`src/rtl/branch_target_table.sv`:
```
// Branch target table: DEPTH x D-bit entries with a read-only all-ones sentinel at index 0,
// one-cycle lookups in absolute or PC-relative mode, and write-through forwarding.
module branch_target_table #(
  parameter int D     = 12,
  parameter int A     = 6,
  parameter int DEPTH = 49
) (
  input  logic         Clk,
  input  logic         Reset,
  input  logic         wr_en,
  input  logic [A-1:0] wr_addr,
  input  logic [D-1:0] wr_data,
  input  logic         rd_req,
  input  logic [A-1:0] rd_addr,
  input  logic         rel,
  input  logic [D-1:0] pc,
  output logic [D-1:0] target,
  output logic         target_valid,
  output logic         done,
  output logic         miss
);

  localparam logic [A:0]   DEPTH_W = (A+1)'(DEPTH);
  localparam logic [D-1:0] ONES    = '1;

  logic [D-1:0] mem_q [DEPTH];
  logic [D-1:0] target_q, target_d;
  logic         valid_q, valid_d;
  logic         done_q, done_d;
  logic         miss_q, miss_d;

  logic         wr_ok_s;
  logic         rd_in_range_s;
  logic         rd_is_sentinel_s;
  logic [D-1:0] entry_s;

  // Entry 0 is never writable, so the sentinel survives any write pattern.
  assign wr_ok_s          = wr_en && (wr_addr != '0) && ({1'b0, wr_addr} < DEPTH_W);
  assign rd_in_range_s    = ({1'b0, rd_addr} < DEPTH_W);
  assign rd_is_sentinel_s = (rd_addr == '0);

  // Entry selection with same-edge write forwarding
  always_comb begin
    entry_s = '0;
    if (rd_in_range_s) begin
      if (wr_ok_s && (wr_addr == rd_addr)) begin
        entry_s = wr_data;
      end else begin
        entry_s = mem_q[rd_addr];
      end
    end else begin
      entry_s = '0;
    end
  end

  // Next lookup result; target holds when no request is made
  always_comb begin
    target_d = target_q;
    valid_d  = rd_req;
    done_d   = rd_req && rd_is_sentinel_s;
    miss_d   = rd_req && !rd_in_range_s;
    if (!rd_req) begin
      target_d = target_q;
    end else if (!rd_in_range_s) begin
      target_d = '0;
    end else if (rd_is_sentinel_s) begin
      target_d = ONES;
    end else if (rel) begin
      target_d = pc + entry_s;
    end else begin
      target_d = entry_s;
    end
  end

  // Table storage
  always_ff @(posedge Clk or posedge Reset) begin
    if (Reset) begin
      for (int i = 0; i < DEPTH; i++) begin
        mem_q[i] <= (i == 0) ? ONES : '0;
      end
    end else if (wr_ok_s) begin
      mem_q[wr_addr] <= wr_data;
    end
  end

  // Lookup result registers
  always_ff @(posedge Clk or posedge Reset) begin
    if (Reset) begin
      target_q <= '0;
      valid_q  <= 1'b0;
      done_q   <= 1'b0;
      miss_q   <= 1'b0;
    end else begin
      target_q <= target_d;
      valid_q  <= valid_d;
      done_q   <= done_d;
      miss_q   <= miss_d;
    end
  end

  assign target       = target_q;
  assign target_valid = valid_q;
  assign done         = done_q;
  assign miss         = miss_q;

endmodule

```
`config.mk`:
```
export PLATFORM = ihp-sg13g2
export DESIGN_NAME = branch_target_table
export DESIGN_NICKNAME = d
export VERILOG_FILES = /design/src/rtl/branch_target_table.sv
export SDC_FILE = /design/constraint.sdc
export NUM_CORES = 1
export LEC_CHECK = 0
export BUFFER_PORTS_ARGS = -buffer_cell sg13g2_buf_4
export CORE_MARGIN = 24
export CORE_UTILIZATION = 45
export CTS_CLUSTER_DIAMETER = 50
export CTS_CLUSTER_SIZE = 6
export DETAILED_ROUTE_END_ITERATION = 7
export PLACE_DENSITY = 0.65
export SETUP_SLACK_MARGIN = 0.02
export SYNTH_ARGS = -nofsm -noshare
export SYNTH_HDL_FRONTEND = slang
export SYNTH_SLANG_ARGS = --single-unit
```
`constraint.sdc`:
```
create_clock -name Clk -period 15.2 [get_ports Clk]
set_input_delay 3.04 -clock Clk [delete_from_list [all_inputs] [get_ports Clk]]
set_output_delay 3.04 -clock Clk [all_outputs]
set_load 0.01 [all_outputs]
```
## Word level (Yosys, flattened, before mapping)

Cells that the tools add are included.
Widths: inputs -> output; s select.

- Input bits: 41
- Flip-flop bits (word level): 603
- Word-level logic and storage cells: 82
- Output and inout port bits: 15

- $lt $le $gt $ge: 5
- Muxes and demuxes: 11
- Reductions and logical operators: 9
- Equality and inequality tests: 1
- Add/subtract/negate cells: 1
- Bitwise logic cells: 2

Operators with widths:

| cell | number |
|---|---|
| $bwmux 588 | 1 |
| $mux 12 | 8 |
| $bmux 12 s6 | 1 |
| $demux 12 s6 | 1 |
| $ge 7x7->1 const B | 2 |
| $not 6->7 | 2 |
| $add 12x12->12 | 1 |
| $lt 6x6->1 const B | 2 |
| $lt 7x1->1 const B | 1 |
| $eq 6x6->1 | 1 |
| $logic_and 1x1->1 | 6 |
| $logic_not 6->1 | 1 |
| $reduce_bool 6->1 | 1 |
| $logic_not 1->1 | 1 |

## Longest topological paths before layout

Gate-level depths: netlist of run 1.

- Depth after elaboration: 10
- Gate-level depth with buffers: 21
- Mapped depth without buffers: 15

## Least setup slack after synthesis of run 1

Ideal clock, no wire load.

- Path type: input -> register
- Start: input port rd_addr[2]
- End: register target_q[11] (netlist: target[11])
- Arrival: 5410 ps
- Cell stages on the path: 17
- Path buffers: 10
- Library setup time: 117 ps
- Slack: 9673 ps
- Required time: 15083 ps
- Cell sequence: buf_16 > buf_8 > buf_8 > buf_8 > buf_4 > buf_2 > buf_4 > buf_2 > buf_4 > buf_2 > mux4_1 > mux4_1 > mux4_1 > mux2_1 > nand2b_1 > or3_1 > and3_1

- Cells in the longest elaborated chain, start to end: 10
- Elaborated cells on any way between the ends: 14
- Classes of those cells: 1 x add/sub; 1 x order compare; 1 x eq/ne; 8 x mux; 1 x bitwise; 2 x reduce/logical

Ends and longest elaborated chain:

| what | line | source |
|---|---|---|
| from (decl) | 14 | `input logic [A-1:0] rd_addr,` |
| $not 6->7 (not written as such) | 49 | `entry_s = mem_q[rd_addr];` |
| $bmux 12 s6 | 49 |  |
| $mux 12 (not written as such) (2 in a row) | 49 |  |
| $mux 12 | 46 | `if (wr_ok_s && (wr_addr == rd_addr)) begin` |
| $mux 12 | 45 | `if (rd_in_range_s) begin` |
| $add 12x12->12 | 69 | `target_d = pc + entry_s;` |
| $mux 12 | 68 | `end else if (rel) begin` |
| $mux 12 | 66 | `end else if (rd_is_sentinel_s) begin` |
| $mux 12 * | 64 | `end else if (!rd_in_range_s) begin` |
| to (signal assigned) | 94 | `target_q <= target_d;` |
| to (decl) | 27 | `logic [D-1:0] target_q, target_d;` |

Mark *: on every way between the ends. The rest lies on a longest branch, timed or not. The select of a mux whose other input is x is not followed.
A chain may end at the register's enable or synchronous reset.

## Worst setup path in the final report of run 1

- Start: input port rd_addr[0]
- End: register target_q[11] (netlist: target[11])

Same word-level chain as after synthesis.

==> results of run 1 <==
through the flow:
step / hold slack, ns / total power, mW / instance area (um2)
after floorplan: 0.260 / 2.78 / 52400
final: 0.285 / 4.62 / 59200
after global placement: 0.271 / 2.81 / 53100
after detailed placement: 0.277 / 2.82 / 53100
after CTS: 0.283 / 4.61 / 59200
after global routing: 0.295 / 4.72 / 59200
final cells by class:
type	count	share of cell area, %
Sequential cell	591	48.9
Multi-Input combinational cell	1291	35.3
Timing Repair Buffer	370	5.21
Clock inverter	22	0.245
Clock buffer	134	10.1
Inverter	34	0.319
synthesized netlist by cell type, types with 12 or more instances:
cell | instances | area [um2]
nand2b_1 | 48 | 435
nand4_1 | 19 | 207
nor4_1 | 12 | 131
mux2_1 | 638 | 11600
xnor2_1 | 20 | 290
nand3_1 | 21 | 191
a22oi_1 | 15 | 163
a221oi_1 | 20 | 290
or2_1 | 17 | 154
buf_8 | 23 | 543
mux4_1 | 109 | 4150
o21ai_1 | 76 | 689
a21oi_1 | 32 | 290
buf_2 | 37 | 336
nor2b_1 | 17 | 154
dfrbpq_1 | 591 | 29000
and2_1 | 23 | 209
nor2_1 | 98 | 711
nand2_1 | 68 | 494
buf_1 | 159 | 1150
inv_1 | 32 | 174
buf_4 | 18 | 261
cell families after synthesis:
| family | Yosys count | share of synthesized area (%) |
|---|---|---|
| and+or+nand+nor | 363 | 6.10 |
| DFF | 591 | 55.2 |
| buffers and inverters | 273 | 4.91 |
| AOI/OAI and AO/OA | 157 | 3.09 |
| muxes | 747 | 30.0 |
| xor gates and xnor gates | 24 | 0.665 |
layer usage:
layer / GRT usage [%] / wire, um
Metal2: 20.8 / 52900
Metal3: 16.5 / 53700
Metal5: 0.0311 / 140
Metal4: 0.211 / 2780
worst min path at each step:
stage                           startpoint                     end  slack [ns]  cells past startpoint
global placement    mem_q[195]$_DFFE_PP0P_  mem_q[195]$_DFFE_PP0P_        0.27                      2
finish              mem_q[243]$_DFFE_PP0P_  mem_q[243]$_DFFE_PP0P_        0.29                      2
floorplan           mem_q[567]$_DFFE_PP0P_  mem_q[567]$_DFFE_PP0P_        0.26                      2
detailed placement  mem_q[147]$_DFFE_PP0P_  mem_q[147]$_DFFE_PP0P_        0.28                      2
global route        mem_q[559]$_DFFE_PP0P_  mem_q[559]$_DFFE_PP0P_        0.29                      2
CTS                 mem_q[559]$_DFFE_PP0P_  mem_q[559]$_DFFE_PP0P_        0.28                      2
registers in the layout (all words and copies together), names as in the netlist:
name / cells
done: 1
mem_q: 576
miss: 1
target: 12
target_valid: 1
cells in the final DEF (no fill, tap or decap), drive strengths merged:
cell    instances
dfrbpq        591
a221oi         20
nor2b          18
xnor2          20
mux2          638
nand3          21
and2           23
buf           504
a21o           11
nor2           99
or4             5
a21oi          35
xor2            4
a22oi          15
inv            56
o21ai          76
or3             4
nand4          19
nand2          69
nand2b         48
and4            3
nor4           15
nor3           12
nand3b          5
and3            5
or2            17
mux4          109
worst max-delay path: cells and delay by family:
kind / cells / cell delay [ns]
buffers and inverters: 6 / 1.55
AOI/OAI and AO/OA: 8 / 1.32
and+or+nand+nor: 5 / 0.75
muxes: 2 / 0.46
power by group through the flow:
stage	registers, mW	logic [mW]	clock network, mW
after floorplan	2.51	0.271	0
after global placement	2.46	0.353	0
after detailed placement	2.46	0.358	0
after CTS	2.45	0.360	1.80
after global routing	2.46	0.389	1.86
final	2.45	0.361	1.81
==> flow_metrics.py, run 1 <==
metrics = {
    "status": {
        "outcome": "finished, violations left",
        "violations": "fanout limit",
    },
    "clock_tree": {
        "hold_buffers": 0,
        "clk_pin_slew_worst_paths_ns": 0.02,
        "cts_buffers": 124,
        "htree_levels": 4,
        "cts_tree": "done",
        "cts-root-buf": "buf_16",
        "cts.sinks": 591,
        "insertion_delay_ns": 0.35,
        "cts_buffer_depth": 3,
        "ctsResizeCount": 0,
        "postCtsSetupBuffers": 0,
    },
    "timing": {
        "max_freq_ghz": 0.145,
        "period_minus_slack_ns": 6.92,
        "relSlewSlack_pct": 70.7,
        "worst_slew_pin_slew_ns": 0.735,
        "setup_tns_ns": 0,
        "rsz0062_at_grt": "no",
        "finalHoldViolCount": 0,
        "drv_fanout": 1,
        "post-route-period-util_pct": 45.5,
        "fin_ws_ns": 8.28,
        "clock_skew_ns": 0.0116,
        "slew_violations": 0,
        "final-setup-viol-count": 0,
    },
    "floorplanning": {
        "coreArea_um2": 115000,
        "dieArea_um2": 152000,
        "die_w_um": 389,
        "pin_count": 56,
        "start_util_pct": 45.7,
        "die_h_um": 389,
        "tap-cell-count": 0,
        "row_count": 89,
    },
    "route": {
        "drtIter0Drc": 927,
        "wl_per_cell_um": 44.9,
        "routed_wl_um": 110000,
        "vias_per_cell": 7.40,
        "remaining_drc_errors": 0,
        "ant_nets": 0,
        "route.vias.total": 18100,
        "first_pass_iters": 5,
    },
    "global_route": {
        "overflow": 0,
        "antenna_found_initial": 0,
        "grt_max_degree": 17,
        "grt_pass1_wl_um": 162000,
        "grtUsageTotal_pct": 9.28,
        "grt_pass1_vias": 19800,
    },
    "power_and_ir_drop": {
        "p_int_mw": 3.83,
        "p_comb_share_pct": 7.8,
        "p_sw_share_pct": 16.8,
        "p_sw_mw": 0.777,
        "seq_power_share_pct": 53.1,
        "p_leak_nw": 3950,
        "clkPwrFrac_pct": 39.1,
        "ir_drop_mv": 2.38,
        "p_per_area_nw_per_um2": 77.9,
    },
    "final_layout": {
        "multi_input_area_um2": 20900,
        "drive_above_1_share_pct": 8.72,
        "fillCellCount": 5863,
        "stdcell_count": 2442,
        "seq_area_um2": 29000,
        "syn_to_final_growth_pct": 13.0,
        "finalNetCount": 2453,
        "n_antenna_cell": 0,
        "post-route-util_pct": 51.6,
    },
    "place": {
        "port_buffers": 55,
        "dp_cells": 2286,
        "place_hpwl_um": 81900,
        "place_ws_ns": 8.00,
        "gp_congestion": 0.528,
    },
    "yosys": {
        "synth_nets": 2196,
        "netlist_instances": 2155,
        "seq_area_frac_synth_pct": 55.2,
        "synth-seq-cells": 591,
        "ys.flop_type": "dfrbpq_1",
        "avgSynthCellArea_um2": 24.3,
        "synthesis.area_um2": 52400,
        "synth_cell_types": 40,
        "ys_warn_count": 1,
    },
    "critical_path": {
        "worstPathCellList": "buf_4, buf_1, buf_1, buf_1, buf_1, buf_1, mux4_1, mux2_1, nand2_1, a221oi_1, or3_1, a221oi_1, a21oi_2, a221oi_1, a21o_2, a221oi_1, o21ai_1, nand3_1, and4_2, o21ai_1, and3_1",
        "path_max_fanout": 8,
        "cp-startpoint": "rd_addr[0]",
        "worstReg2RegEnd": "target[11]$_DFFE_PP0P_",
        "path_class": "in2reg",
        "regToRegStartpoint": "mem_q[300]$_DFFE_PP0P_",
        "cp_common_cell": "buf_1",
        "worstPathArrival_ns": 7.15,
        "endpoint_kind": "register",
        "required_ns": 15.43,
        "worstSetupStartpointType": "input port",
        "critical-path-slowest-cell": "buf_1",
        "reg2reg_slack_ns": 12.30,
        "r2r_cells": 15,
        "max_stage_delay_ns": 0.38,
        "worstSetupEndpoint": "target[11]$_DFFE_PP0P_",
    },
    "job": {
        "max-cap-violations": 0,
    },
    "min_path": {
        "worstHoldPathType": "reg2reg",
    },
}
Power figures use the tool's default switching activity.
==> inputs of run 2 (changes only) <==
Settings changed: PLACE_DENSITY 0.65 to 0.67.
Clock period 15.2 ns to 5.8 ns, I/O delays scaled along.
==> flow_metrics.py, run 2 (synthesis gave the netlist of run 1 again) <==
metrics = {
    "clock_tree": {
        "clk_pin_slew_worst_paths_ns": 0.02,
        "ctsResizeCount": 0,
        "postCtsSetupBuffers": 0,
        "cts-root-buf": "buf_16",
        "cts_buffer_depth": 3,
        "hold_buffers": 0,
        "cts_tree": "done",
        "htree_levels": 4,
        "insertion_delay_ns": 0.35,
        "cts.sinks": 591,
        "cts_buffers": 123,
    },
    "critical_path": {
        "path_class": "in2reg",
        "endpoint_kind": "register",
        "worstPathArrival_ns": 4.60,
        "critical-path-slowest-cell": "a221oi_1",
        "worstSetupStartpointType": "input port",
        "max_stage_delay_ns": 0.35,
        "reg2reg_slack_ns": 2.94,
        "cp_common_cell": "a221oi_1",
        "cp_top_family": "compound AO/OA/AOI/OAI gates",
        "required_ns": 6.03,
        "regToRegStartpoint": "mem_q[300]$_DFFE_PP0P_",
        "worstReg2RegEnd": "target[11]$_DFFE_PP0P_",
        "path_max_fanout": 7,
        "worst-path-buf-inv": 5,
        "worstPathCellList": "buf_4, buf_2, buf_2, buf_1, buf_1, mux2_1, nor2_1, nor4_1, a221oi_1, nand4_1, nand2_1, a221oi_1, a221oi_1, a21o_2, a221oi_1, o21ai_1, nand3_1, and4_2, o21ai_1, and3_1",
        "r2r_cells": 15,
    },
    "place": {
        "place_hpwl_um": 82200,
        "placed_area_um2": 53200,
        "place_ws_ns": 1.18,
        "dp_cells": 2292,
        "gp_congestion": 0.531,
        "port_buffers": 55,
    },
    "route": {
        "drtIter0Drc": 917,
        "vias_per_cell": 7.45,
        "first_pass_iters": 5,
        "routed_wl_um": 108000,
        "ant_nets": 0,
        "route.vias.total": 18200,
        "wl_per_cell_um": 44.4,
        "remaining_drc_errors": 0,
    },
    "floorplanning": {
        "die_h_um": 389,
        "row_count": 89,
        "dieArea_um2": 152000,
        "die_w_um": 389,
        "tap-cell-count": 0,
        "pin_count": 56,
        "coreArea_um2": 115000,
        "start_util_pct": 45.7,
    },
    "timing": {
        "final-setup-viol-count": 0,
        "post-route-period-util_pct": 75.2,
        "max_freq_ghz": 0.229,
        "hold-worst-slack_ns": 0.286,
        "slew_violations": 0,
        "setup_tns_ns": 0,
        "worst_slew_pin_slew_ns": 0.853,
        "relSlewSlack_pct": 66.0,
        "finalHoldViolCount": 0,
        "fin_ws_ns": 1.44,
        "rsz0062_at_grt": "no",
        "drv_fanout": 1,
        "period_minus_slack_ns": 4.36,
        "clock_skew_ns": 0.00984,
    },
    "final_layout": {
        "stdcell_area_um2": 59200,
        "drive_above_1_share_pct": 8.91,
        "syn_to_final_growth_pct": 13.0,
        "final_common_cell": "mux2_1",
        "regMostFlops": "mem_q",
        "final_cell_mix": "638 x mux2_1, 591 x dfrbpq_1, 314 x buf_1",
        "largest_reg_flops": 576,
        "n_antenna_cell": 0,
        "post-route-util_pct": 51.6,
        "seq_area_um2": 29000,
        "fillCellCount": 5801,
        "finalNetCount": 2458,
        "multi_input_area_um2": 20900,
        "stdcell_count": 2446,
    },
    "power_and_ir_drop": {
        "p_total_mw": 12.0,
        "p_leak_nw": 3960,
        "ir_drop_mv": 4.85,
        "p_per_area_nw_per_um2": 203,
    },
    "global_route": {
        "overflow": 0,
        "grt_pass1_wl_um": 160000,
        "grt_pass1_vias": 20000,
        "antenna_found_initial": 0,
        "grt_max_degree": 17,
        "grtUsageTotal_pct": 9.15,
    },
    "status": {
        "violations": "fanout limit",
        "outcome": "finished, violations left",
    },
    "min_path": {
        "worstHoldPathType": "reg2reg",
        "hold_start": "mem_q[555]$_DFFE_PP0P_",
        "hold_depth": 2,
        "hold_path_end": "mem_q[555]$_DFFE_PP0P_",
    },
    "job": {
        "max-cap-violations": 0,
    },
}
-- run 2: cell count changes in the layout (fill, tap and decap cells not counted) --
| cell | change |
|---|---|
| buf_2 | +7 |
| buf_1 | -1 |
| inv_2 | -1 |
| buf_8 | -3 |
| inv_4 | +2 |
-- run 2: metal layers --
metal   share of wire [%]  GRT usage, %  up-vias  routed length, um
Metal5              0.050             0        -                 54
Metal4                1.9        0.0713        6               2040
Metal3                 49          16.3      320              53100
Metal2                 49          20.6     9032              53300
Metal1                  -             -     8870                  -
-- run 2: worst max-delay path by stage --
stage	from	endpoint	depth (start not counted)
finish	rd_addr[0]	target[11]$_DFFE_PP0P_	20
global route	rd_addr[0]	target[11]$_DFFE_PP0P_	20
CTS	rd_addr[0]	target[11]$_DFFE_PP0P_	20
detailed placement	rd_addr[0]	target[11]$_DFFE_PP0P_	20
global placement	rd_addr[0]	target[11]$_DFFE_PP0P_	20
floorplan	Reset	done$_DFF_PP0_	1
-- run 2: worst register-to-register path, stage by stage, from the launching register on --
cell,delay (ns)
dfrbpq_1,0.18
mux4_1,0.24
nor2b_1,0.10
nor4_1,0.23
a221oi_1,0.14
or3_1,0.21
a221oi_1,0.21
a21oi_2,0.07
a221oi_1,0.33
a21o_2,0.21
a221oi_1,0.13
o21ai_1,0.19
nand3_1,0.16
and4_2,0.14
o21ai_1,0.10
and3_1,0.13
-- run 2: layout make-up --
type | count | area share [%]
clock buffer | 131 | 9.96
multi-input combinational | 1291 | 35.3
clock inverter | 23 | 0.260
sequential | 591 | 48.9
timing repair buffer | 376 | 5.30
inverter | 34 | 0.328
-- run 2: power breakdown --
part | internal (mW) | switching [mW]
Sequential | 6.23 | 0.184
Combinational | 0.524 | 0.430
Clock | 3.26 | 1.41
Total | 10.0 | 2.03
==> inputs of run 3 (changes only) <==
Settings changed: PLACE_DENSITY 0.67 to 0.65.
Clock period 5.8 ns to 4.5 ns, I/O delays scaled along.
==> flow_metrics.py, run 3 (synthesis gave the netlist of run 1 again) <==
metrics = {
    "status": {
        "outcome": "finished, violations left",
        "violations": "fanout limit",
    },
    "final_layout": {
        "fillCellCount": 5829,
        "regMostFlops": "mem_q",
        "final_common_cell": "mux2_1",
        "n_antenna_cell": 0,
        "stdcell_area_um2": 59500,
        "finalNetCount": 2473,
        "syn_to_final_growth_pct": 13.5,
        "post-route-util_pct": 51.8,
        "largest_reg_flops": 576,
        "drive_above_1_share_pct": 9.56,
        "final_cell_mix": "638 x mux2_1, 591 x dfrbpq_1, 313 x buf_1",
    },
    "clock_tree": {
        "insertion_delay_ns": 0.36,
        "postCtsSetupBuffers": 0,
        "cts-root-buf": "buf_16",
        "htree_levels": 4,
        "cts_tree": "done",
        "cts_buffer_depth": 3,
        "clk_pin_slew_worst_paths_ns": 0.02,
        "cts_buffers": 125,
        "ctsResizeCount": 0,
        "cts.sinks": 591,
        "hold_buffers": 0,
    },
    "critical_path": {
        "worstPathCellList": "buf_4, buf_2, buf_1, mux2_1, nor2_1, nor4_1, a221oi_1, nand4_1, nand2_1, a221oi_1, a221oi_1, a21o_2, a221oi_1, o21ai_1, nand3_1, and4_2, or3_1, and3_1",
        "path_max_fanout": 7,
        "cp_common_cell": "a221oi_1",
        "path_class": "in2reg",
        "endpoint_kind": "register",
        "max_stage_delay_ns": 0.40,
        "worstSetupStartpointType": "input port",
        "worstPathArrival_ns": 3.95,
        "required_ns": 4.74,
        "reg2reg_slack_ns": 1.70,
        "critical-path-slowest-cell": "a221oi_1",
    },
    "route": {
        "drtIter0Drc": 915,
        "route.vias.total": 18100,
        "vias_per_cell": 7.35,
        "ant_nets": 0,
        "routed_wl_um": 111000,
        "remaining_drc_errors": 0,
        "wl_per_cell_um": 44.8,
        "first_pass_iters": 5,
    },
    "floorplanning": {
        "tap-cell-count": 0,
        "die_h_um": 389,
        "die_w_um": 389,
        "coreArea_um2": 115000,
        "pin_count": 56,
        "dieArea_um2": 152000,
        "row_count": 89,
        "start_util_pct": 45.7,
    },
    "timing": {
        "drv_fanout": 1,
        "worst_slew_pin_slew_ns": 0.798,
        "clock_skew_ns": 0.0189,
        "final-setup-viol-count": 0,
        "hold-worst-slack_ns": 0.285,
        "setup_tns_ns": 0,
        "finalHoldViolCount": 0,
        "post-route-period-util_pct": 82.5,
        "rsz0062_at_grt": "no",
        "max_freq_ghz": 0.269,
        "slew_violations": 0,
        "period_minus_slack_ns": 3.71,
        "relSlewSlack_pct": 68.2,
    },
    "global_route": {
        "overflow": 0,
        "grt_max_degree": 17,
        "grt_pass1_wl_um": 163000,
        "antenna_found_initial": 0,
        "grtUsageTotal_pct": 9.41,
        "grt_pass1_vias": 20000,
    },
    "power_and_ir_drop": {
        "p_per_area_nw_per_um2": 262,
        "p_leak_nw": 3940,
        "ir_drop_mv": 3.84,
        "p_total_mw": 15.6,
    },
    "place": {
        "place_hpwl_um": 83200,
        "placed_area_um2": 53300,
        "port_buffers": 55,
        "gp_congestion": 0.533,
    },
    "min_path": {
        "worstHoldPathType": "reg2reg",
    },
    "job": {
        "max-cap-violations": 0,
    },
}
[run 3: path summary, 6_finish.rpt]
| check | from | endpoint | cells after the start |
|---|---|---|---|
| worst max-delay path | rd_addr[0] | target[11]$_DFFE_PP0P_ | 18 |
| worst min-delay path | mem_q[559]$_DFFE_PP0P_ | mem_q[559]$_DFFE_PP0P_ | 2 |
| worst min register to register | mem_q[559]$_DFFE_PP0P_ | mem_q[559]$_DFFE_PP0P_ | 2 |
| worst max register to register | mem_q[366]$_DFFE_PP0P_ | target[11]$_DFFE_PP0P_ | 15 |
| max in group asynchronous | Reset | target[5]$_DFFE_PP0P_ | 7 |
| min in group asynchronous | Reset | mem_q[343]$_DFFE_PP0P_ | 3 |
[run 3: per-layer routing]
metal / GRT usage [%] / vias to the layer above / share of wire, % / wire length (um)
Metal1: - / 8899 / - / -
Metal2: 20.9 / 8853 / 47 / 52500
Metal3: 16.8 / 366 / 49 / 54500
Metal4: 0.222 / 21 / 2.9 / 3220
Metal5: 0.0355 / - / 0.29 / 316
[run 3: cell type report]
class / count / area [um2] / share of cell area, %
clock inverters: 31 / 200 / 0.336
flip-flops and latches: 591 / 29000 / 48.7
repair buffers: 389 / 3310 / 5.56
multi-input cells: 1291 / 20900 / 35.1
clock buffers: 132 / 5920 / 9.96
inverters: 34 / 194 / 0.326
[run 3: critical path: cells and delay by family]
| kind | cells | cell delay, ns |
|---|---|---|
| and+or+nand+nor | 8 | 1.07 |
| buffers and inverters | 3 | 0.48 |
| AOI/OAI and AO/OA | 6 | 1.30 |
| muxes | 1 | 0.20 |
[run 3: power breakdown]
group	total, mW	internal (mW)	switching [mW]
Clock	6.08	4.22	1.86
Combinational	1.24	0.680	0.555
Sequential	8.27	8.03	0.237
Total	15.6	12.9	2.65
[run 3: metrics by stage]
| stage | setup slack [ns] | std cells |
|---|---|---|
| after floorplan | 0.865 | 2155 |
| after global placement | 0.527 | 2305 |
| after detailed placement | 0.486 | 2305 |
| after CTS | 0.907 | 2468 |
| after global routing | 0.656 | 2468 |
| final | 0.788 | 2468 |
